==> src/rtl/cpu_pkg.sv <==
// Shared constants and types for the 8-bit pipelined CPU.
// Used by the MEM stage, its MEM/WB register and the data-memory interface.
package cpu_pkg;

  localparam int DW = 8;
  localparam int RW = 3;

  typedef enum logic [0:0] {
    IDLE = 1'b0,
    WAIT = 1'b1
  } mem_state_t;

  typedef struct packed {
    logic [DW-1:0] data;
    logic [RW-1:0] rd;
    logic          regWrite;
    logic          overflow;
  } memwb_t;

  // An all-zero writeback slot: nothing is written back.
  function automatic memwb_t memwb_bubble();
    memwb_t b;
    b.data     = {DW{1'b0}};
    b.rd       = {RW{1'b0}};
    b.regWrite = 1'b0;
    b.overflow = 1'b0;
    return b;
  endfunction

endpackage

==> src/rtl/mem_stage_if.sv <==
// Data-memory request/acknowledge bus between the MEM stage (master) and data memory (slave).
interface mem_stage_if;
  import cpu_pkg::*;

  logic          req;
  logic          we;
  logic [DW-1:0] addr;
  logic [DW-1:0] wdata;
  logic          ack;
  logic [DW-1:0] rdata;

  modport master (
    output req,
    output we,
    output addr,
    output wdata,
    input  ack,
    input  rdata
  );

  modport slave (
    input  req,
    input  we,
    input  addr,
    input  wdata,
    output ack,
    output rdata
  );

endinterface

==> src/rtl/mem_stage_mem_wb.sv <==
// MEM/WB pipeline register: captures one writeback slot every cycle.
module mem_wb_reg
  import cpu_pkg::*;
(
  input  logic   clk,
  input  logic   rst_n,
  input  memwb_t d,
  output memwb_t q
);

  // Writeback slot register, cleared to a bubble on reset.
  always_ff @(posedge clk or negedge rst_n) begin
    if (!rst_n) begin
      q <= memwb_bubble();
    end else begin
      q <= d;
    end
  end

endmodule

==> src/rtl/mem_stage.sv <==
// MEM stage: issues loads/stores over a req/ack bus, stalls upstream while waiting, aborts on timeout.
// Optional feature macro: OVERFLOW_TRAP_EN (suppress writeback and pulse ovf_trap_o on overflow).
module mem_stage
  import cpu_pkg::*;
#(
  parameter int ACK_TIMEOUT = 16
) (
  input  logic              clk,
  input  logic              rst_n,
  input  logic [DW-1:0]     data_in,
  input  logic              overflow_i,
  input  logic [RW-1:0]     data_rd_i,
  input  logic              memRead_i,
  input  logic              memWrite_i,
  input  logic              regWrite_i,
  input  logic [DW-1:0]     memAddr_i,
  output logic              stall_o,
  mem_stage_if.master       dmem,
  output logic [DW-1:0]     wb_data_o,
  output logic [RW-1:0]     wb_rd_o,
  output logic              wb_regWrite_o,
  output logic              overflow_o,
  output logic              bus_err_o,
  output logic              ovf_trap_o
);

  localparam int CW = $clog2(ACK_TIMEOUT);

  mem_state_t    state_r;
  logic [CW-1:0] cnt_r;
  logic          req_r;
  logic          we_r;
  logic [DW-1:0] addr_r;
  logic [DW-1:0] wdata_r;
  logic [RW-1:0] rd_l_r;
  logic          regwrite_l_r;
  logic          ovf_l_r;
  logic          bus_err_r;

  logic          mem_op_s;
  logic          timeout_s;
  logic          stall_s;
  memwb_t        wb_next_s;
  memwb_t        wb_q_s;

  assign mem_op_s  = memRead_i | memWrite_i;
  assign timeout_s = (cnt_r == CW'(ACK_TIMEOUT - 1));

  // Access FSM, wait counter and latched request fields.
  always_ff @(posedge clk or negedge rst_n) begin
    if (!rst_n) begin
      state_r      <= IDLE;
      cnt_r        <= {CW{1'b0}};
      req_r        <= 1'b0;
      we_r         <= 1'b0;
      addr_r       <= {DW{1'b0}};
      wdata_r      <= {DW{1'b0}};
      rd_l_r       <= {RW{1'b0}};
      regwrite_l_r <= 1'b0;
      ovf_l_r      <= 1'b0;
      bus_err_r    <= 1'b0;
    end else begin
      bus_err_r <= 1'b0;
      case (state_r)
        IDLE: begin
          if (mem_op_s) begin
            state_r      <= WAIT;
            cnt_r        <= {CW{1'b0}};
            req_r        <= 1'b1;
            // A simultaneous read and write request is treated as a load.
            we_r         <= memWrite_i & ~memRead_i;
            addr_r       <= memAddr_i;
            wdata_r      <= data_in;
            rd_l_r       <= data_rd_i;
            regwrite_l_r <= regWrite_i;
            ovf_l_r      <= overflow_i;
          end else begin
            state_r <= IDLE;
          end
        end
        WAIT: begin
          if (dmem.ack) begin
            state_r <= IDLE;
            req_r   <= 1'b0;
          end else if (timeout_s) begin
            state_r   <= IDLE;
            req_r     <= 1'b0;
            bus_err_r <= 1'b1;
          end else begin
            cnt_r <= cnt_r + {{(CW-1){1'b0}}, 1'b1};
          end
        end
        default: begin
          state_r <= IDLE;
          req_r   <= 1'b0;
        end
      endcase
    end
  end

  // Stall decision and next MEM/WB slot; ack beats a same-cycle timeout.
  always_comb begin
    wb_next_s = memwb_bubble();
    stall_s   = 1'b0;
    case (state_r)
      IDLE: begin
        if (mem_op_s) begin
          stall_s = 1'b1;
        end else begin
          wb_next_s.data     = data_in;
          wb_next_s.rd       = data_rd_i;
          wb_next_s.regWrite = regWrite_i;
          wb_next_s.overflow = overflow_i;
        end
      end
      WAIT: begin
        if (dmem.ack) begin
          stall_s            = 1'b0;
          wb_next_s.data     = we_r ? {DW{1'b0}} : dmem.rdata;
          wb_next_s.rd       = rd_l_r;
          wb_next_s.regWrite = regwrite_l_r & ~we_r;
          wb_next_s.overflow = ovf_l_r;
        end else if (timeout_s) begin
          stall_s = 1'b0;
        end else begin
          stall_s = 1'b1;
        end
      end
      default: begin
        stall_s = 1'b0;
      end
    endcase
  end

`ifdef OVERFLOW_TRAP_EN
  memwb_t wb_gated_s;
  logic   trap_s;
  logic   trap_r;

  // An overflowing instruction that would write rd traps instead of writing.
  always_comb begin
    wb_gated_s = wb_next_s;
    trap_s     = 1'b0;
    if (wb_next_s.regWrite && wb_next_s.overflow) begin
      wb_gated_s.regWrite = 1'b0;
      trap_s              = 1'b1;
    end else begin
      trap_s = 1'b0;
    end
  end

  // Trap pulse aligned with the writeback slot it replaces.
  always_ff @(posedge clk or negedge rst_n) begin
    if (!rst_n) begin
      trap_r <= 1'b0;
    end else begin
      trap_r <= trap_s;
    end
  end

  assign ovf_trap_o = trap_r;

  mem_wb_reg u_mem_wb (
    .clk   (clk),
    .rst_n (rst_n),
    .d     (wb_gated_s),
    .q     (wb_q_s)
  );
`else
  assign ovf_trap_o = 1'b0;

  mem_wb_reg u_mem_wb (
    .clk   (clk),
    .rst_n (rst_n),
    .d     (wb_next_s),
    .q     (wb_q_s)
  );
`endif

  // Stall is forced low while reset is asserted so upstream sees a quiet pipe.
  assign stall_o       = stall_s & rst_n;
  assign dmem.req      = req_r;
  assign dmem.we       = we_r;
  assign dmem.addr     = addr_r;
  assign dmem.wdata    = wdata_r;
  assign wb_data_o     = wb_q_s.data;
  assign wb_rd_o       = wb_q_s.rd;
  assign wb_regWrite_o = wb_q_s.regWrite;
  assign overflow_o    = wb_q_s.overflow;
  assign bus_err_o     = bus_err_r;

endmodule

==> src/flat_wrapper.sv <==
// flat-port wrapper written by rule: the top's interface ports become plain ports
module mem_stage_flat import cpu_pkg::*;
#(
  parameter int ACK_TIMEOUT = 16
)
  (clk, rst_n, data_in, overflow_i, data_rd_i, memRead_i, memWrite_i, regWrite_i, memAddr_i, stall_o, wb_data_o, wb_rd_o, wb_regWrite_o, overflow_o, bus_err_o, ovf_trap_o, dmem_req, dmem_we, dmem_addr, dmem_wdata, dmem_ack, dmem_rdata);
  mem_stage_if dmem_i ();
  input  logic clk;
  input  logic rst_n;
  input  logic [DW-1:0] data_in;
  input  logic overflow_i;
  input  logic [RW-1:0] data_rd_i;
  input  logic memRead_i;
  input  logic memWrite_i;
  input  logic regWrite_i;
  input  logic [DW-1:0] memAddr_i;
  output logic stall_o;
  output logic [DW-1:0] wb_data_o;
  output logic [RW-1:0] wb_rd_o;
  output logic wb_regWrite_o;
  output logic overflow_o;
  output logic bus_err_o;
  output logic ovf_trap_o;
  output wire logic [$bits(dmem_i.req)-1:0] dmem_req;
  output wire logic [$bits(dmem_i.we)-1:0] dmem_we;
  output wire logic [$bits(dmem_i.addr)-1:0] dmem_addr;
  output wire logic [$bits(dmem_i.wdata)-1:0] dmem_wdata;
  input wire logic [$bits(dmem_i.ack)-1:0] dmem_ack;
  input wire logic [$bits(dmem_i.rdata)-1:0] dmem_rdata;
  assign dmem_req = dmem_i.req;
  assign dmem_we = dmem_i.we;
  assign dmem_addr = dmem_i.addr;
  assign dmem_wdata = dmem_i.wdata;
  assign dmem_i.ack = dmem_ack;
  assign dmem_i.rdata = dmem_rdata;
  mem_stage #(.ACK_TIMEOUT(ACK_TIMEOUT)) u_core (.clk(clk), .rst_n(rst_n), .data_in(data_in), .overflow_i(overflow_i), .data_rd_i(data_rd_i), .memRead_i(memRead_i), .memWrite_i(memWrite_i), .regWrite_i(regWrite_i), .memAddr_i(memAddr_i), .stall_o(stall_o), .dmem(dmem_i), .wb_data_o(wb_data_o), .wb_rd_o(wb_rd_o), .wb_regWrite_o(wb_regWrite_o), .overflow_o(overflow_o), .bus_err_o(bus_err_o), .ovf_trap_o(ovf_trap_o));
endmodule
==> config.mk <==
export PLATFORM = ihp-sg13g2
export DESIGN_NAME = mem_stage_flat
export DESIGN_NICKNAME = d
export VERILOG_FILES = /design/src/rtl/cpu_pkg.sv /design/src/rtl/mem_stage_if.sv /design/src/rtl/mem_stage_mem_wb.sv /design/src/rtl/mem_stage.sv /design/src/flat_wrapper.sv
export SDC_FILE = /design/constraint.sdc
export NUM_CORES = 1
export LEC_CHECK = 0
export ABC_AREA = 0
export CAP_MARGIN = 20
export CORE_MARGIN = 35
export CORE_UTILIZATION = 50
export DETAILED_ROUTE_END_ITERATION = 10
export DONT_BUFFER_PORTS = 1
export PLACE_DENSITY_LB_ADDON = 0.25
export SLEW_MARGIN = 20
export SYNTH_ARGS = -nofsm -noshare
export SYNTH_HDL_FRONTEND = slang
export SYNTH_SLANG_ARGS = --single-unit
==> constraint.sdc <==
create_clock -name clk -period 0.95 [get_ports clk]
set_input_delay 0.1425 -clock clk [delete_from_list [all_inputs] [get_ports clk]]
set_output_delay 0.1425 -clock clk [all_outputs]
set_load 0.01 [all_outputs]
==> ihp-sg13g2_excerpts/config.mk <==
# Excerpt of ihp-sg13g2/config.mk
# A value set with ?= is a default, which the design's own settings replace.
export DONT_USE_CELLS += \
sg13g2_lgcp_1 \
sg13g2_sighold \
sg13g2_slgcp_1 \
sg13g2_dfrbp_2
export IO_PLACER_V ?= Metal2
export IO_PLACER_H ?= Metal3
export CORE_MARGIN ?= 17.5
export PLACE_DENSITY ?= 0.65
export MIN_ROUTING_LAYER    ?= Metal2
export MAX_ROUTING_LAYER    ?= Metal5
==> ihp-sg13g2_excerpts/tech.lef <==
# Excerpt of ihp-sg13g2/lef/sg13g2_tech.lef
LAYER Metal1
  TYPE ROUTING ;
  DIRECTION HORIZONTAL ;
  PITCH 0.42 ;
  WIDTH 0.16 ;
END Metal1
LAYER Metal2
  TYPE ROUTING ;
  DIRECTION VERTICAL ;
  PITCH 0.48 ;
  WIDTH 0.20 ;
END Metal2
LAYER Metal3
  TYPE ROUTING ;
  DIRECTION HORIZONTAL ;
  PITCH 0.42 ;
  WIDTH 0.20 ;
END Metal3
LAYER Metal4
  TYPE ROUTING ;
  DIRECTION VERTICAL ;
  PITCH 0.48 ;
  WIDTH 0.20 ;
END Metal4
LAYER Metal5
  TYPE ROUTING ;
  DIRECTION HORIZONTAL ;
  PITCH 0.42 ;
  WIDTH 0.20 ;
END Metal5
# Excerpt of ihp-sg13g2/lef/sg13g2_stdcell.lef
SITE CoreSite
  CLASS CORE ;
  SIZE 0.48 BY 3.78 ;
END CoreSite
==> ihp-sg13g2_excerpts/setRC.tcl <==
# Excerpt of ihp-sg13g2/setRC.tcl
# kohm/um and pF/um, for estimates until the routed wires are extracted.
set_layer_rc -layer Metal2 -resistance 2.53519E-03 -capacitance 1.69121E-04
set_layer_rc -layer Metal3 -resistance 1.54329E-03 -capacitance 1.82832E-04
set_layer_rc -layer Metal4 -resistance 6.31424E-04 -capacitance 1.66454E-04
set_layer_rc -layer Metal5 -resistance 6.84051E-04 -capacitance 8.57431E-05
set_wire_rc -signal -resistance 2.07259E-03 -capacitance 1.73072E-04
set_wire_rc -clock -resistance 2.48603E-03 -capacitance 1.44812E-04
==> ihp-sg13g2_excerpts/cells.lib <==
/* Excerpt of the cell library that the flow read, with its values unchanged. Cells: for some kinds
   of gate, the type with the most instances after synthesis (run 1). It also covers part of the
   worst setup path after layout (run 1). Delay tables are given for some arcs of that path, cut to
   the rows and columns near its slews and loads. Where several tables fit an arc's edges, the
   slowest sets its delay; tables that set no delay on this path are left out. Everything else is
   left out. */
/* ihp-sg13g2/lib/sg13g2_stdcell_typ_1p20V_25C.lib */
library (sg13g2_stdcell_typ_1p20V_25C) {
  delay_model : table_lookup;
  capacitive_load_unit (1,pf);
  leakage_power_unit : "1pW";
  time_unit : "1ns";
  voltage_unit : "1V";
  input_threshold_pct_fall : 50;
  input_threshold_pct_rise : 50;
  nom_temperature : 25;
  nom_voltage : 1.2;
  output_threshold_pct_fall : 50;
  output_threshold_pct_rise : 50;
  slew_lower_threshold_pct_fall : 20;
  slew_lower_threshold_pct_rise : 20;
  slew_upper_threshold_pct_fall : 80;
  slew_upper_threshold_pct_rise : 80;
  operating_conditions (sg13g2_stdcell_typ_1p20V_25C) {
    process : 1;
    temperature : 25;
    voltage : 1.2;
  }
  lu_table_template (TIMING_DELAY_7x7ds1) {
    variable_1 : input_net_transition;
    variable_2 : total_output_net_capacitance;
  }
  cell (sg13g2_a22oi_1) {
    area : 10.8486;
    pin (Y) {
      direction : "output";
      function : "!((A1*A2)+(B1*B2))";
      timing () {
        related_pin : "B2";
        timing_sense : negative_unate;
        timing_type : combinational;
        when : "(A1 * !A2)";
        cell_rise (TIMING_DELAY_7x7ds1) {
          index_1 ("0.0186, 0.0966, 0.174, 0.3294");
          index_2 ("0.001, 0.0234, 0.039");
          values ( \
            "0.0488768, 0.181292, 0.271338", \
            "0.0767183, 0.216653, 0.307048", \
            "0.0944001, 0.250369, 0.341671", \
            "0.118289, 0.310258, 0.410019" \
          );
        }
      }
    }
    pin (A1) {
      direction : "input";
      capacitance : 0.00310361;
    }
    pin (A2) {
      direction : "input";
      capacitance : 0.00309569;
    }
    pin (B1) {
      direction : "input";
      capacitance : 0.00303787;
    }
    pin (B2) {
      direction : "input";
      capacitance : 0.00301539;
    }
  }
  cell (sg13g2_dfrbpq_1) {
    area : 48.9888;
    cell_leakage_power : 510.516;
    pin (Q) {
      direction : "output";
      function : "IQ";
      timing () {
        related_pin : "CLK";
        timing_sense : non_unate;
        timing_type : rising_edge;
        cell_rise (TIMING_DELAY_7x7ds1) {
          index_1 ("0.0186, 0.0966");
          index_2 ("0.001, 0.0234, 0.039");
          values ( \
            "0.156312, 0.221556, 0.264872", \
            "0.193883, 0.259702, 0.303134" \
          );
        }
      }
    }
    pin (CLK) {
      direction : "input";
      capacitance : 0.00276968;
    }
    pin (D) {
      direction : "input";
      capacitance : 0.00141962;
    }
    pin (RESET_B) {
      direction : "input";
      capacitance : 0.00508666;
    }
    ff (IQ,IQN) {
      clear : "RESET_B'";
      clocked_on : "CLK";
      next_state : "D";
    }
  }
  cell (sg13g2_inv_1) {
    area : 5.4432;
    cell_leakage_power : 63.0032;
    pin (Y) {
      direction : "output";
      function : "!(A)";
    }
    pin (A) {
      direction : "input";
      capacitance : 0.00286745;
    }
  }
  cell (sg13g2_mux2_1) {
    area : 18.144;
    cell_leakage_power : 246.339;
    pin (X) {
      direction : "output";
      function : "(!S*A0)+(S*A1)";
    }
    pin (A0) {
      direction : "input";
      capacitance : 0.00278055;
    }
    pin (A1) {
      direction : "input";
      capacitance : 0.00288461;
    }
    pin (S) {
      direction : "input";
      capacitance : 0.00505031;
    }
  }
  cell (sg13g2_nand4_1) {
    area : 10.8864;
    pin (Y) {
      direction : "output";
      function : "!(A*B*C*D)";
      timing () {
        related_pin : "D";
        timing_sense : negative_unate;
        timing_type : combinational;
        cell_fall (TIMING_DELAY_7x7ds1) {
          index_1 ("0.0186, 0.0966, 0.174");
          index_2 ("0.001, 0.0234");
          values ( \
            "0.0829563, 0.26089", \
            "0.108794, 0.289985", \
            "0.1265, 0.313436" \
          );
        }
      }
    }
    pin (A) {
      direction : "input";
      capacitance : 0.00287103;
    }
    pin (B) {
      direction : "input";
      capacitance : 0.00301034;
    }
    pin (C) {
      direction : "input";
      capacitance : 0.00302907;
    }
    pin (D) {
      direction : "input";
      capacitance : 0.00299934;
    }
  }
  cell (sg13g2_nor2b_2) {
    area : 12.7008;
    pin (Y) {
      direction : "output";
      function : "!(A+!B_N)";
      timing () {
        related_pin : "A";
        timing_sense : negative_unate;
        timing_type : combinational;
        cell_fall (TIMING_DELAY_7x7ds1) {
          index_1 ("0.0966, 0.174");
          index_2 ("0.001, 0.0468");
          values ( \
            "0.0392955, 0.122412", \
            "0.0494213, 0.157155" \
          );
        }
      }
    }
    pin (A) {
      direction : "input";
      capacitance : 0.00567165;
    }
    pin (B_N) {
      direction : "input";
      capacitance : 0.00268047;
    }
  }
}
# Yosys cells after proc, flatten, opt, wreduce, memory -nomap -nowiden

Index checks and enable logic that the tools add are counted.

Register bits after elaboration: 42
Input port bits: 34
Output and inout bits: 34
Logic and storage cells: 49

$add $sub $neg: 1
Equal/unequal tests: 5
Mux-type cells: 19
Bitwise logic cells: 7
Reduce and logical (&&, ||, !) cells: 3

Operators with widths:

| kind                                                   | count |
|---|---|
| two-way mux 13 bit                                     | 2 |
| case mux 13 bit (2 select lines)                       | 1 |
| two-way mux 4 bit                                      | 3 |
| two-way mux 1 bit                                      | 9 |
| two-way mux 8 bit                                      | 1 |
| case mux 4 bit (2 select lines)                        | 1 |
| adder 4 x 1 -> 4 bit (second input constant)           | 1 |
| equality test 4 bit (second input constant)            | 1 |
| inequality test 2 bit (second input constant)          | 2 |
| case mux 1 bit (2 select lines)                        | 2 |
| AND reduction 2 bit                                    | 2 |
| bitwise AND 1 bit                                      | 3 |
| inequality test 3 bit (second input constant)          | 1 |
| inverter 1 bit                                         | 3 |
| AND reduction 3 bit                                    | 1 |
| inequality test 2 x 1 -> 1 bit (second input constant) | 1 |
| bitwise OR 1 bit                                       | 1 |

# Depth between registers and ports, before layout

Gate-level depths: netlist (run 1).

Depth in word-level cells: 5
Depth in mapped cells: 5
Depth with buffers taken out: 3

# By module

A second synthesis (run 1) with hierarchy kept.

Cells, all modules: 139
Area total of the unflattened synthesis: 3131.4 sq um

By module, submodules not included:

| module     | times used | cells each | area each (sq um) |
|---|---|---|---|
| mem_stage  | 1          | 126        | 2494.6 |
| mem_wb_reg | 1          | 13         | 636.9 |

# Least setup slack after synthesis (run 1)

OpenSTA, ideal clock, no wires.

Kind: register -> register
From: register u_core.state_r
To: register u_core.u_mem_wb.q[10] in the netlist's numbering
Library setup time: 0.130 ns
Arrival: 0.656 ns
Setup slack: 0.164 ns
Cell stages (with the launch flop): 5
Period minus slack after synthesis: 0.786 ns
Cell sequence: dfrbpq_1 > nor3_1 > buf_2 > nand2_1 > o21ai_1

RTL lines:

| what                     | RTL line               | source |
|---|---|---|
| start: declaration       | mem_stage.sv:29        | `mem_state_t state_r;` |
| start signal: assignment | mem_stage.sv:52        | `state_r <= IDLE;` |
| start signal: assignment | mem_stage.sv:67        | `state_r <= WAIT;` |
| start signal: assignment | mem_stage.sv:78        | `state_r <= IDLE;` |
| end signal: assignment   | mem_stage_mem_wb.sv:14 | `q <= memwb_bubble();` |
| end: declaration         | mem_stage_mem_wb.sv:8  | `output memwb_t q` |

# Worst setup path in the final report (run 1)

From: register u_core.cnt_r[3]
To: output stall_o

Cells in the longest elaborated chain, start to end: 5

RTL lines:

| what                            | RTL line           | source |
|---|---|---|
| start: declaration              | mem_stage.sv:30    | `logic [CW-1:0] cnt_r;` |
| start signal: assignment        | mem_stage.sv:53    | `cnt_r <= {CW{1'b0}};` |
| start signal: assignment        | mem_stage.sv:68    | `cnt_r <= {CW{1'b0}};` |
| start signal: assignment        | mem_stage.sv:90    | `cnt_r <= cnt_r + {{(CW-1){1'b0}}, 1'b1};` |
| equality test 4 bit             | mem_stage.sv:47    | `assign timeout_s = (cnt_r == CW'(ACK_TIMEOUT - 1));` |
| two-way mux 1 bit               | mem_stage.sv:123   | `end else if (timeout_s) begin` |
| two-way mux 1 bit               | mem_stage.sv:117   | `if (dmem.ack) begin` |
| case mux 1 bit (2 select lines) | mem_stage.sv:105   | `case (state_r)` |
| bitwise AND 1 bit               | mem_stage.sv:181   | `assign stall_o = stall_s & rst_n;` |
| end: declaration                | flat_wrapper.sv:17 | `output logic stall_o;` |

Every way passes these cells.

# Cells and area after synthesis (run 1), for the excerpt's cell types

Cells by type:

| cell type        | count | area of all instances (sq um) |
|---|---|---|
| dfrbpq_1         | 42    | 2057.5 |
| mux2_1           | 18    | 326.6 |
| inv_1            | 18    | 98.0 |
| a22oi_1          | 6     | 65.1 |
| nand4_1          | 1     | 10.9 |
| other types (21) | 57    | 591.5 |
| all cells        | 142   | 3149.6 |

# Slew, load and delay along the final worst setup path (run 1)

Extracted parasitics: loads include the wires, and delays are computed at the effective capacitance, not at the whole load.

Kind: register -> output
Launch clock arrival: 0.2237 ns

Arcs:

| cell type | arc      | edge in and out | input wire delay (ns) | slew at the input (ns) | load capacitance (pF) | arc delay (ns) | arrival at the output (ns) |
|---|---|---|---|---|---|---|---|
| dfrbpq_1  | CLK to Q | rise to rise    | 0.0000                | 0.0434                 | 0.0070                | 0.1858         | 0.4095 |
| nand4_1   | D to Y   | rise to fall    | 0.0000                | 0.0388                 | 0.0114                | 0.1723         | 0.5818 |
| a22oi_1   | B2 to Y  | fall to rise    | 0.0002                | 0.1547                 | 0.0099                | 0.1505         | 0.7325 |
| nor2b_2   | A to Y   | rise to fall    | 0.0001                | 0.1267                 | 0.0131                | 0.0677         | 0.8002 |

Arrival: 0.8005 ns
Data required time: 0.8075 ns
Setup slack: 0.0070 ns

==> results by stage, run 1 <==
Status:
- The run finished with clean final reports.

Timing:
- Setup repair after global routing could not meet its margin everywhere.
- The max-slew violation total from the final report is 0.
- Of the available clock period, the critical path in the final layout requires 99.26%.
- The number of max-fanout violations in the final report is 0.
- The count of endpoints failing setup in the final report is 0.
- The peak clock frequency supported by timing is about 1100 MHz.
- The worst-case headroom to the max-slew limit is 91.51%.
- The slew at the pin with the worst max-slew slack is 0.2129 ns.
- The final count of hold timing violations is 0.
- The clock tree skew after final layout is 0.004405 ns.
- The clock period could shrink to 0.9430 ns.
- Summed over all failing endpoints, the final setup total negative slack is 0 ns.

Synth:
- The largest area contributor in the synthesized netlist is sg13g2_dfrbpq_1.
- For this run, the number of Yosys warnings is 1.
- The fraction of synthesized cell area taken by the top area cell type is 65.33%.
- The post-synth net total is 176.
- The number of instances in the synthesized netlist is 142.
- After synthesis, flip-flops and latches occupy 65.33% of the total area.
- The area of the mapped netlist is 0.003150 mm^2.
- The post-synthesis register bit count is 42.
- Synthesis instantiated 26 different standard cells from the library.
- By area the synthesized netlist is led by sg13g2_dfrbpq_1, sg13g2_mux2_1, sg13g2_o21ai_1.
- The average instance in the mapped netlist occupies 22.18 um^2.

Clocking:
- The number of buffers created by CTS is 9.
- The maximum clock insertion buffer count is 2.
- The tree is rooted in a sg13g2_buf_4.
- The clock latency of the later-clocked register in the worst-skew pair is 0.23 ns.
- The clock-pin slew on the worst setup and hold paths is 0.04 ns.
- The maximum level of the CTS H-tree is 3.
- The clock tree from TritonCTS is built.
- Counting every sink on the clock net gives 42.

Place:
- The post-detailed-placement half-perimeter wirelength is approximately 5400 um.
- Summing all placed instances gives a cell area of 0.003172 mm^2.
- The number of buffer cells added on primary ports is 0.
- The routability congestion estimate is 0.5403.

Critical path:
- The arrival time of the worst setup path is 0.80 ns.
- Along the worst path, the maximum fanout reaches 2.
- The reg-to-reg critical path startpoint is u_core.state_r.
- In this run the critical register-to-register path is captured at u_core.u_mem_wb.q[0].
- The critical path launch point is u_core.cnt_r[3].
- The required time of the critical path is about 0.81 ns.
- The critical path ends at stall_o.
- The classification of the worst setup path is reg -> out.
- The type of origin of the critical path is a flop.
- Counting cells, the worst reg-to-reg path comes to 5.
- The worst setup path is captured at an output pin.
- The worst register-to-register path has a setup slack of 0.07 ns.

Floorplanning:
- The area of the die is 0.02231 mm^2.
- The placeable core area is roughly 0.0060 mm^2.
- The die is 149.4 um wide.
- The initial utilization of the core area, before any placement, comes to 52.61%.
- The number of top-level pins is 68.
- Across the placement rows, the number of tap cells is 0.
- The floorplan has 20 rows.
- The height of the die is 149.4 um.

Min path:
- The kind of path behind the tightest hold check is in -> async.

Run:
- Across the run, the number of max-cap violations was 0.

Final layout:
- The area overhead of the layout relative to synthesis is 10.08%.
- Leaving out fill and tap cells, the most frequent cell in the layout is sg13g2_dfrbpq_1.
- The post-layout instance area is about 0.0035 mm^2.
- In the layout the commonest cells are sg13g2_dfrbpq_1, sg13g2_inv_1, sg13g2_mux2_1.
- The layout cell share with drive strength beyond 1 is 13.45%.
- For this run, the post-layout net count is 201.
- The layout filler cell count is 300.
- The repair_antennas step left the layout with diodes totalling 0.

Route:
- The average detailed-routed wire length per instance is approximately 39 um.
- The final layout contains routed wiring with a total length of 6617 um.
- The violation count after the first detailed-routing iteration is 77.
- The number of vias in the routed layout is about 1,100.
- The number of detailed-routing iterations run before antenna repair is 4.
- The count of nets left with antenna violations once routing finished came out at 0.
- After detailed routing, the number of remaining DRC violations is 0.
- Dividing the detail-routed via count by the number of cells gives between 6 and 7.

Pwr:
- The worst-case IR drop observed on VDD is approximately 7.1 mV.
- The ratio of total power to cell area is 1366 mW/mm^2.
- In this run the static leakage power is 180.1 nW.

Global routing:
- The first global-routing pass estimated 9244 um of wire.
- The number of global-route vias before repair is around 1,100.
- The number of antenna violations at the first check in global routing is 0.
- Entering global routing, the biggest net connects 44 pins.
- For this run the aggregate overflow at the end of global routing stands at 0.
- In the global route stage, overall resource usage came out at 4.091%.
[power breakdown]
part	switching (W)	internal, W	total (W)
logic	0.000258	0.000385	0.000643
registers	0.000300	0.00304	0.00334
clock network	0.000390	0.000367	0.000756
[critical path: stages, from the launching register on]
cell and delay (ns):
sg13g2_dfrbpq_1 0.19, sg13g2_nand4_1 0.17, sg13g2_a22oi_1 0.15, sg13g2_nor2b_2 0.07
[logic make-up after synthesis]
logic type,share of synthesized area (%)
multiplexers,12.90
AND/OR/NAND/NOR,7.259
flip-flops,65.33
buffers and inverters,6.049
AO/OA/AOI/OAI,8.231
other,0.2304
[metrics by stage]
stage / power [W] / std cells / setup slack (ns) / util, % / hold WS, ns
floorplan: 0.003756 / 142 / 0.1641 / - / 0.2032
global placement: 0.003961 / 146 / 0.06254 / 52.97 / 0.2175
detailed placement: 0.003991 / 146 / 0.05984 / 52.97 / 0.2217
CTS: 0.004794 / 172 / -0.03192 / 57.97 / 0.0003726
global route: 0.004935 / 171 / -0.07010 / 57.91 / 0.003724
finish: 0.004738 / 171 / 0.007012 / 57.91 / 0.01535
[cell type report]
| type | instances | area [um^2] | area share (%) |
|---|---|---|---|
| clock buffer | 9 | 130.6 | 3.768 |
| tie | 1 | 7.258 | 0.2093 |
| timing repair buffer | 20 | 226.8 | 6.541 |
| multi-input combinational | 74 | 898.1 | 25.90 |
| clock inverter | 6 | 32.66 | 0.9419 |
| sequential | 42 | 2063 | 59.50 |
| inverter | 19 | 108.9 | 3.140 |
[flip-flops by register name, summed over array words and instances, names as in the netlist]
name / flops
u_core.dmem.req: 1
u_core.rd_l_r: 3
u_core.ovf_l_r: 1
u_core.dmem.wdata: 8
u_core.dmem.addr: 8
u_core.u_mem_wb.q: 13
u_core.bus_err_o: 1
u_core.cnt_r: 4
u_core.state_r: 1
u_core.dmem.we: 1
u_core.regwrite_l_r: 1
[worst min-delay path by stage]
stage / startpoint / end / cells after the start
floorplan: dmem_ack / u_core.bus_err_o / 1
global placement: dmem_ack / u_core.bus_err_o / 1
detailed placement: dmem_ack / u_core.bus_err_o / 1
CTS: data_in[6] / u_core.u_mem_wb.q[11] / 2
global route: dmem_rdata[0] / u_core.u_mem_wb.q[5] / 2
finish: rst_n / u_core.bus_err_o / 0
[timing repair]
action	in CTS	in global routing
hold buffers	5	0
endpoints found under the setup margin	1	2
hold endpoints to repair	5	0
setup buffers	6	0
pin swaps	2	1
gates resized for setup	5	1
[routing by layer]
layer	share of wire, %	wire (um)	GRT usage (%)
Metal5	0	0	0
Metal3	43	2817	6.287
Metal4	0.73	48	0
Metal2	57	3751	10.54
[cells in the mapped netlist (all sizes together)]
| library cell | number |
|---|---|
| a22oi | 6 |
| dfrbpq | 42 |
| and2 | 3 |
| o21ai | 12 |
| nor3 | 2 |
| nor2b | 2 |
| nand2b | 3 |
| or2 | 1 |
| nand4 | 1 |
| nand2 | 12 |
| buf | 6 |
| mux2 | 22 |
| a21o | 3 |
| a221oi | 2 |
| a21oi | 2 |
| nor2 | 1 |
| nor4 | 1 |
| inv | 19 |
| nand3 | 1 |
| tielo | 1 |
(Power assumes the default switching activity.)
==> inputs of run 2 (changes only) <==
--- a/config.mk
+++ b/config.mk
@@ -12,6 +12,7 @@
 export DETAILED_ROUTE_END_ITERATION = 10
 export DONT_BUFFER_PORTS = 1
 export PLACE_DENSITY_LB_ADDON = 0.25
+export SETUP_SLACK_MARGIN = 0.02
 export SLEW_MARGIN = 20
 export SYNTH_ARGS = -nofsm -noshare
 export SYNTH_HDL_FRONTEND = slang
==> run 2 against run 1 <==
Effect of this change: non-clock buffer count stayed put; setup slack worse by 0.0061 ns; die area stayed put; critical path depth stayed put; power hardly changed; largest cell class unchanged; largest power group unchanged.
==> results by stage, run 2 (synthesis gave the netlist of run 1 again) <==
Status:
- Outcome: complete, no violations (unchanged).

Route:
- The number of vias in the routed layout came to 1,096 (was 1,094).
- The Metal4 wire length is 60 um (was 48 um).
- The number of detailed-routing iterations run before antenna repair is 4 (unchanged).
- The remaining antenna violation count after routing is 0 (unchanged).
- The violation count after the first detailed-routing iteration came to 75 (was 77).
- The Metal3 layer wire length in the routed design is 2832 um (was 2817 um).
- The overall routed net length is 6674 um (was 6617 um).
- The detailed-route vias per instance is 6.409 (was 6.398).
- The average detailed-routed wire length per instance is 39.03 um (was 38.70 um).
- The remaining design rule violation count came to 0 (unchanged).
- The post-route Metal2 wirelength is 3781 um (was 3751 um).

Floorplanning:
- The area of the die is 0.02231 mm^2 (unchanged).
- The placeable core area is 0.005988 mm^2 (unchanged).
- The die width is 149.4 um (unchanged).
- The number of top-level pins is 68 (unchanged).
- The starting density of the core is 52.61% (unchanged).
- The tap cell count is 0 (unchanged).
- The height of the die is 149.4 um (unchanged).
- The count of standard-cell rows came to 20 (unchanged).

Timing:
- The post-route worst hold slack is 0.01458 ns (was 0.01535 ns).
- The final count of hold timing violations is 0 (unchanged).
- The clock tree skew after final layout is 0.004406 ns (was 0.004405 ns).
- The final critical delay including setup and external delays is 0.9491 ns (was 0.9430 ns).
- The worst-case headroom to the max-slew limit is 91.51% (about the same).
- Unrepaired setup endpoints after global routing: true (unchanged).
- The accumulated negative setup slack came to 0 ns (unchanged).
- The max-slew violation total from the final report came to 0 (unchanged).
- The slew at the pin with the worst max-slew slack is 0.2129 ns (about the same).
- The peak clock frequency supported by timing is 1054 MHz (was 1060 MHz).
- The portion of the clock cycle consumed by the worst path in the final layout came to 99.91% (was 99.26%).
- The number of max-fanout violations in the final report is 0 (unchanged).
- The count of endpoints failing setup in the final report is 0 (unchanged).

Final layout:
- Leading cell types in the layout, fill and taps excluded: sg13g2_dfrbpq_1, sg13g2_inv_1, sg13g2_mux2_1 (unchanged).
- The layout filler cell count is 301 (was 300).
- The total inserted antenna cells is 0 (unchanged).
- The final-stage net count is 201 (unchanged).
- The area overhead of the layout relative to synthesis is 10.31% (was 10.08%).
- The layout cell share with drive strength beyond 1 is 14.04% (was 13.45%).
- The number of flip-flops in the largest register is 13 (unchanged).
- The register bank with the most flops is u_core.u_mem_wb.q (unchanged).
- The most common library cell in the layout ignoring fill and taps was sg13g2_dfrbpq_1 (unchanged).
- The post-layout instance area came to 0.003475 mm^2 (was 0.003467 mm^2).

Critical path:
- The classification of the worst setup path is reg -> out (unchanged).
- The logic depth of the worst setup path including buffers came to 3 (unchanged).
- The top cell family by delay on the critical path is flip-flops (was simple AND/OR/NAND/NOR gates).
- The standard cell with the maximum stage delay on the critical path is sg13g2_dfrbpq_2 (was sg13g2_dfrbpq_1).
- The number of cells traversed by the worst register-to-register path was 4 (was 5).
- The type of origin of the critical path is a flop (unchanged).
- The required time of the critical path was 0.81 ns (about the same).
- The stage delay of the slowest cell on the critical path came to 0.24 ns (was 0.19 ns).
- The buffering stage count on the worst path with inverters included is 0 (unchanged).
- The arrival time of the worst setup path was 0.81 ns (was 0.80 ns).
- The largest fanout on the critical path is 7 (was 2).
- Cell Chain, Critical Path: nor2b_1 > a22oi_1 > nor2b_2 (was nand4_1 > a22oi_1 > nor2b_2).
- The capturing element type of the critical path is an output pin (unchanged).

Clocking:
- The clock tree from TritonCTS is built (unchanged).
- The library cell used as clock root buffer is sg13g2_buf_4 (unchanged).
- The maximum level of the CTS H-tree is 3 (unchanged).
- The clock latency of the later-clocked register in the worst-skew pair came to 0.23 ns (about the same).
- The clock-pin slew on the worst setup and hold paths is 0.04 ns (about the same).
- The number of buffers created by CTS is 9 (unchanged).
- The maximum clock insertion buffer count came to 2 (unchanged).
- The number of clock sinks is 42 (unchanged).

Place:
- The routability congestion estimate came to 0.5403 (unchanged).
- The post-detailed-placement half-perimeter wirelength is 5362 um (unchanged).
- The number of buffer cells added on primary ports is 0 (unchanged).
- The post-place instance area is 0.003172 mm^2 (unchanged).

Min path:
- The kind of path behind the tightest hold check is in -> reg (was in -> async).
- The number of stages on the worst hold path is 2.

Global routing:
- The number of antenna violations at the first check in global routing is 0 (unchanged).
- The aggregate global routing overflow came to 0 (unchanged).
- The largest net degree at the start of global routing was 44 (unchanged).
- The global-route wire length before repair is 9244 um (unchanged).
- The total routing resource utilization after global routing is 4.091% (unchanged).
- The number of global-route vias before repair is 1,138 (unchanged).

Pwr:
- The ratio of total power to cell area is 1364 mW/mm^2 (was 1366 mW/mm^2).
- The total leakage power is 179.4 nW (was 180.1 nW).
- The worst vdd rail ir drop is 7.138 mV (was 7.074 mV).

Run:
- The total of max-cap violations is 0 (unchanged).
## run 2: cell count changes in the layout (fill, tap and decap cells not counted)
cell	before	now
sg13g2_nor3_1	2	1
sg13g2_nor3_2	0	1
## run 2: timing repair
item                                    in CTS  in global routing
gates resized for setup                      5                  2
endpoints found under the hold margin        5                  0
endpoints found under the setup margin       1                  3
setup buffers                                6                  0
pin swaps                                    2                  1
hold buffers                                 5                  0
## run 2: report_power, final
group	internal (W)	switching, W
sequential	0.00304	0.000301
clock	0.000366	0.000390
combinational	0.000385	0.000259
total	0.00379	0.000950
## run 2: per-layer routing
layer | part of all wire, % | vias up | GRT usage (%)
Metal1 | - | 565 | -
Metal2 | 57 | 517 | 10.54
Metal3 | 42 | 14 | 6.287
Metal4 | 0.90 | 0 | 0
Metal5 | 0 | - | 0
## run 2: layout make-up
| type | instances | area (um^2) | share of cell area (%) |
|---|---|---|---|
| Inverter | 19 | 108.9 | 3.133 |
| Tie cell | 1 | 7.258 | 0.2089 |
| Clock buffer | 9 | 130.6 | 3.760 |
| Timing Repair Buffer | 20 | 226.8 | 6.527 |
| Multi-Input combinational cell | 74 | 905.4 | 26.06 |
| Sequential cell | 42 | 2063 | 59.37 |
| Clock inverter | 6 | 32.66 | 0.9399 |
## run 2: path summary, 6_finish.rpt
path | start | to | slack [ns]
setup / recovery | u_core.state_r | stall_o | 0.0009
hold / removal | data_in[2] | u_core.u_mem_wb.q[7] | 0.01
setup reg to reg | u_core.cnt_r[3] | u_core.cnt_r[0] | 0.11
hold reg to reg | u_core.rd_l_r[2] | u_core.u_mem_wb.q[4] | 0.31
max in group asynchronous | rst_n | u_core.u_mem_wb.q[0] | 0.90
min in group asynchronous | rst_n | u_core.bus_err_o | 0.02
## run 2: stage by stage
step	utilization, %	cells	power, W	setup WS [ns]
floorplan	-	142	0.003756	0.1641
detailed placement	52.97	146	0.003991	0.05984
global route	58.03	171	0.004938	-0.07010
CTS	57.97	172	0.004794	-0.03192
global placement	52.97	146	0.003961	0.06254
finish	58.03	171	0.004741	0.0009022
## run 2: worst reg2reg max path: stages, from the launching register on
cell,delay [ns]
sg13g2_dfrbpq_1,0.18
sg13g2_nand4_1,0.17
sg13g2_a22oi_1,0.15
sg13g2_buf_1,0.11
sg13g2_a21o_1,0.10
==> inputs of run 3 (changes only) <==
--- a/config.mk
+++ b/config.mk
@@ -8,7 +8,7 @@
 export ABC_AREA = 0
 export CAP_MARGIN = 20
 export CORE_MARGIN = 35
-export CORE_UTILIZATION = 50
+export CORE_UTILIZATION = 38
 export DETAILED_ROUTE_END_ITERATION = 10
 export DONT_BUFFER_PORTS = 1
 export PLACE_DENSITY_LB_ADDON = 0.25
==> run 3 against run 2 <==
Effect of this change: critical path depth unchanged; cell count increased by 7.6%; sequential power about the same; via count increased by 6.8%; utilization decreased by 12 points; maximum frequency increased by 2.2%; register-to-register slack got worse by 0.04 ns; routed wire length increased by 9.8%; power increased by 0.78%; critical path type unchanged.
==> results by stage, run 3 (synthesis gave the netlist of run 1 again) <==
Global routing:
- The aggregate global routing overflow was 0 (unchanged).
- The number of antenna violations at the first check in global routing is 0 (unchanged).
- The number of global-route vias before repair was 1,192 (was 1,138).
- The largest net degree at the start of global routing is 44 (unchanged).
- The global-route wire length before repair is 9878 um (was 9244 um).
- The total routing resource utilization after global routing is 3.685% (was 4.091%).

Final layout:
- The area overhead of the layout relative to synthesis is 16.30% (was 10.31%).
- The final-stage net count is 214 (was 201).
- The number of flip-flops in the largest register is 13 (unchanged).
- The register bank with the most flops was u_core.u_mem_wb.q (unchanged).
- The total inserted antenna cells came to 0 (unchanged).
- The layout cell share with drive strength beyond 1 is 12.50% (was 14.04%).
- The layout filler cell count is 467 (was 301).
- Leading cell types in the layout, fill and taps excluded: sg13g2_dfrbpq_1, sg13g2_inv_1, sg13g2_dlygate4sd3_1 (was sg13g2_dfrbpq_1, sg13g2_inv_1, sg13g2_mux2_1).
- The most common library cell in the layout ignoring fill and taps is sg13g2_dfrbpq_1 (unchanged).
- The post-layout instance area was 0.003663 mm^2 (was 0.003475 mm^2).

Place:
- The worst slack at placement is 0.05559 ns (was 0.05984 ns).
- The number of buffer cells added on primary ports is 0 (unchanged).
- The post-detailed-placement half-perimeter wirelength is 5528 um (was 5362 um).
- The post-place instance area is 0.003141 mm^2 (was 0.003172 mm^2).
- The routability congestion estimate is 0.5389 (was 0.5403).

Critical path:
- The standard cell with the maximum stage delay on the critical path is sg13g2_dfrbpq_2 (unchanged).
- The required time of the critical path is 0.81 ns (about the same).
- The arrival time of the worst setup path is 0.79 ns (was 0.81 ns).
- The classification of the worst setup path is reg -> out (unchanged).
- The capturing element type of the critical path is an output pin (unchanged).
- The stage delay of the slowest cell on the critical path came to 0.23 ns (was 0.24 ns).
- The largest fanout on the critical path came to 7 (unchanged).
- The type of origin of the critical path is a flop (unchanged).
- The buffering stage count on the worst path with inverters included is 0 (unchanged).
- Counting stages on the worst path, the most repeated cell is sg13g2_nor2b_2.
- The top cell family by delay on the critical path is simple AND/OR/NAND/NOR gates (was flip-flops).
- Cell Chain, Critical Path: nor2b_2 > a22oi_1 > nor2b_2 (was nor2b_1 > a22oi_1 > nor2b_2).

Timing:
- The portion of the clock cycle consumed by the worst path in the final layout is 97.75% (was 99.91%).
- The final critical delay including setup and external delays is 0.9287 ns (was 0.9491 ns).
- The max-slew violation total from the final report was 0 (unchanged).
- The peak clock frequency supported by timing is 1077 MHz (was 1054 MHz).
- The count of endpoints failing setup in the final report is 0 (unchanged).
- The number of max-fanout violations in the final report came to 0 (unchanged).
- The slew at the pin with the worst max-slew slack is 0.2098 ns (was 0.2129 ns).
- Unrepaired setup endpoints after global routing: true (unchanged).
- The clock tree skew after final layout is 0.003790 ns (was 0.004406 ns).
- The worst-case headroom to the max-slew limit is 91.63% (was 91.51%).
- The post-route worst setup slack is 0.02133 ns (was 0.0009022 ns).
- The final count of hold timing violations was 0 (unchanged).

Clocking:
- The clock tree from TritonCTS is built (unchanged).
- The maximum level of the CTS H-tree is 3 (unchanged).
- The maximum clock insertion buffer count is 2 (unchanged).
- The clock latency of the later-clocked register in the worst-skew pair was 0.23 ns (about the same).
- The number of buffers created by CTS is 9 (unchanged).
- The number of clock sinks is 42 (unchanged).
- The library cell used as clock root buffer is sg13g2_buf_4 (unchanged).
- The clock-pin slew on the worst setup and hold paths is 0.04 ns (about the same).

Floorplanning:
- The tap cell count is 0 (unchanged).
- The number of top-level pins is 68 (unchanged).
- The starting density of the core is 39.94% (was 52.61%).
- The area of the die is 0.02594 mm^2 (was 0.02231 mm^2).
- The height of the die was 161.0 um (was 149.4 um).
- The placeable core area is 0.007887 mm^2 (was 0.005988 mm^2).
- The die width came to 161.0 um (was 149.4 um).
- The count of standard-cell rows is 23 (was 20).

Status:
- Outcome: complete, no violations (unchanged).

Route:
- The violation count after the first detailed-routing iteration came to 60 (was 75).
- The overall routed net length is 7327 um (was 6674 um).
- The number of detailed-routing iterations run before antenna repair was 4 (unchanged).
- The remaining antenna violation count after routing is 0 (unchanged).
- The average detailed-routed wire length per instance is 39.82 um (was 39.03 um).
- The remaining design rule violation count was 0 (unchanged).
- The number of vias in the routed layout is 1,170 (was 1,096).
- The detailed-route vias per instance came to 6.359 (was 6.409).

Pwr:
- The total leakage power is 283.8 nW (was 179.4 nW).
- The worst vdd rail ir drop is 6.057 mV (was 7.138 mV).
- The ratio of total power to cell area is 1304 mW/mm^2 (was 1364 mW/mm^2).

Min path:
- The kind of path behind the tightest hold check is in -> async (was in -> reg).

Run:
- The total of max-cap violations is 0 (unchanged).
[run 3: stage by stage]
step	cells	util (%)	power [W]	hold slack, ns	setup TNS [ns]
floorplan	142	-	0.003756	0.2032	0
global placement	145	39.82	0.003953	0.2173	0
detailed placement	145	39.82	0.003976	0.2191	0
CTS	174	44.21	0.004797	0.0009950	-0.004064
global route	184	46.45	0.004990	-0.0004556	-0.05898
finish	184	46.45	0.004778	0.01707	0
[run 3: metal layers]
metal | up-vias | wire [um] | share of wire [%] | track usage [%]
Metal1 | 587 | - | - | -
Metal2 | 565 | 4011 | 55 | 9.011
Metal3 | 18 | 3248 | 44 | 6.033
Metal4 | 0 | 68 | 0.93 | 0
Metal5 | - | 0 | 0 | 0
[run 3: final timing paths]
kind,startpoint,endpoint,slack [ns],cells after the start
setup / recovery,u_core.state_r,stall_o,0.02,3
max in group asynchronous,rst_n,u_core.dmem.wdata[6],0.90,0
setup reg to reg,u_core.cnt_r[1],u_core.cnt_r[1],0.07,5
hold reg to reg,u_core.regwrite_l_r,u_core.u_mem_wb.q[1],0.30,2
hold / removal,rst_n,u_core.ovf_l_r,0.02,0
min in group clk,dmem_rdata[4],u_core.u_mem_wb.q[9],0.03,2
[run 3: report_power, final]
group,internal (W),switching [W]
Clock,0.000367,0.000398
Combinational,0.000401,0.000272
Sequential,0.00304,0.000301
Total,0.00381,0.000971
[run 3: layout make-up]
class | instances | area (um^2) | area share, %
flip-flops and latches | 42 | 2063 | 56.31
multi-input cells | 74 | 901.8 | 24.62
repair buffers | 33 | 422.8 | 11.54
clock buffers | 9 | 130.6 | 3.566
inverters | 19 | 105.2 | 2.873
clock inverters | 6 | 32.66 | 0.8915
tie cells | 1 | 7.258 | 0.1981
[run 3: what timing repair did]
action	in CTS	in global routing
resized for setup	4	1
setup endpoints to repair	1	2
pin swaps	2	3
hold buffers	8	11
endpoints found under the hold margin	8	10
setup buffers	6	1
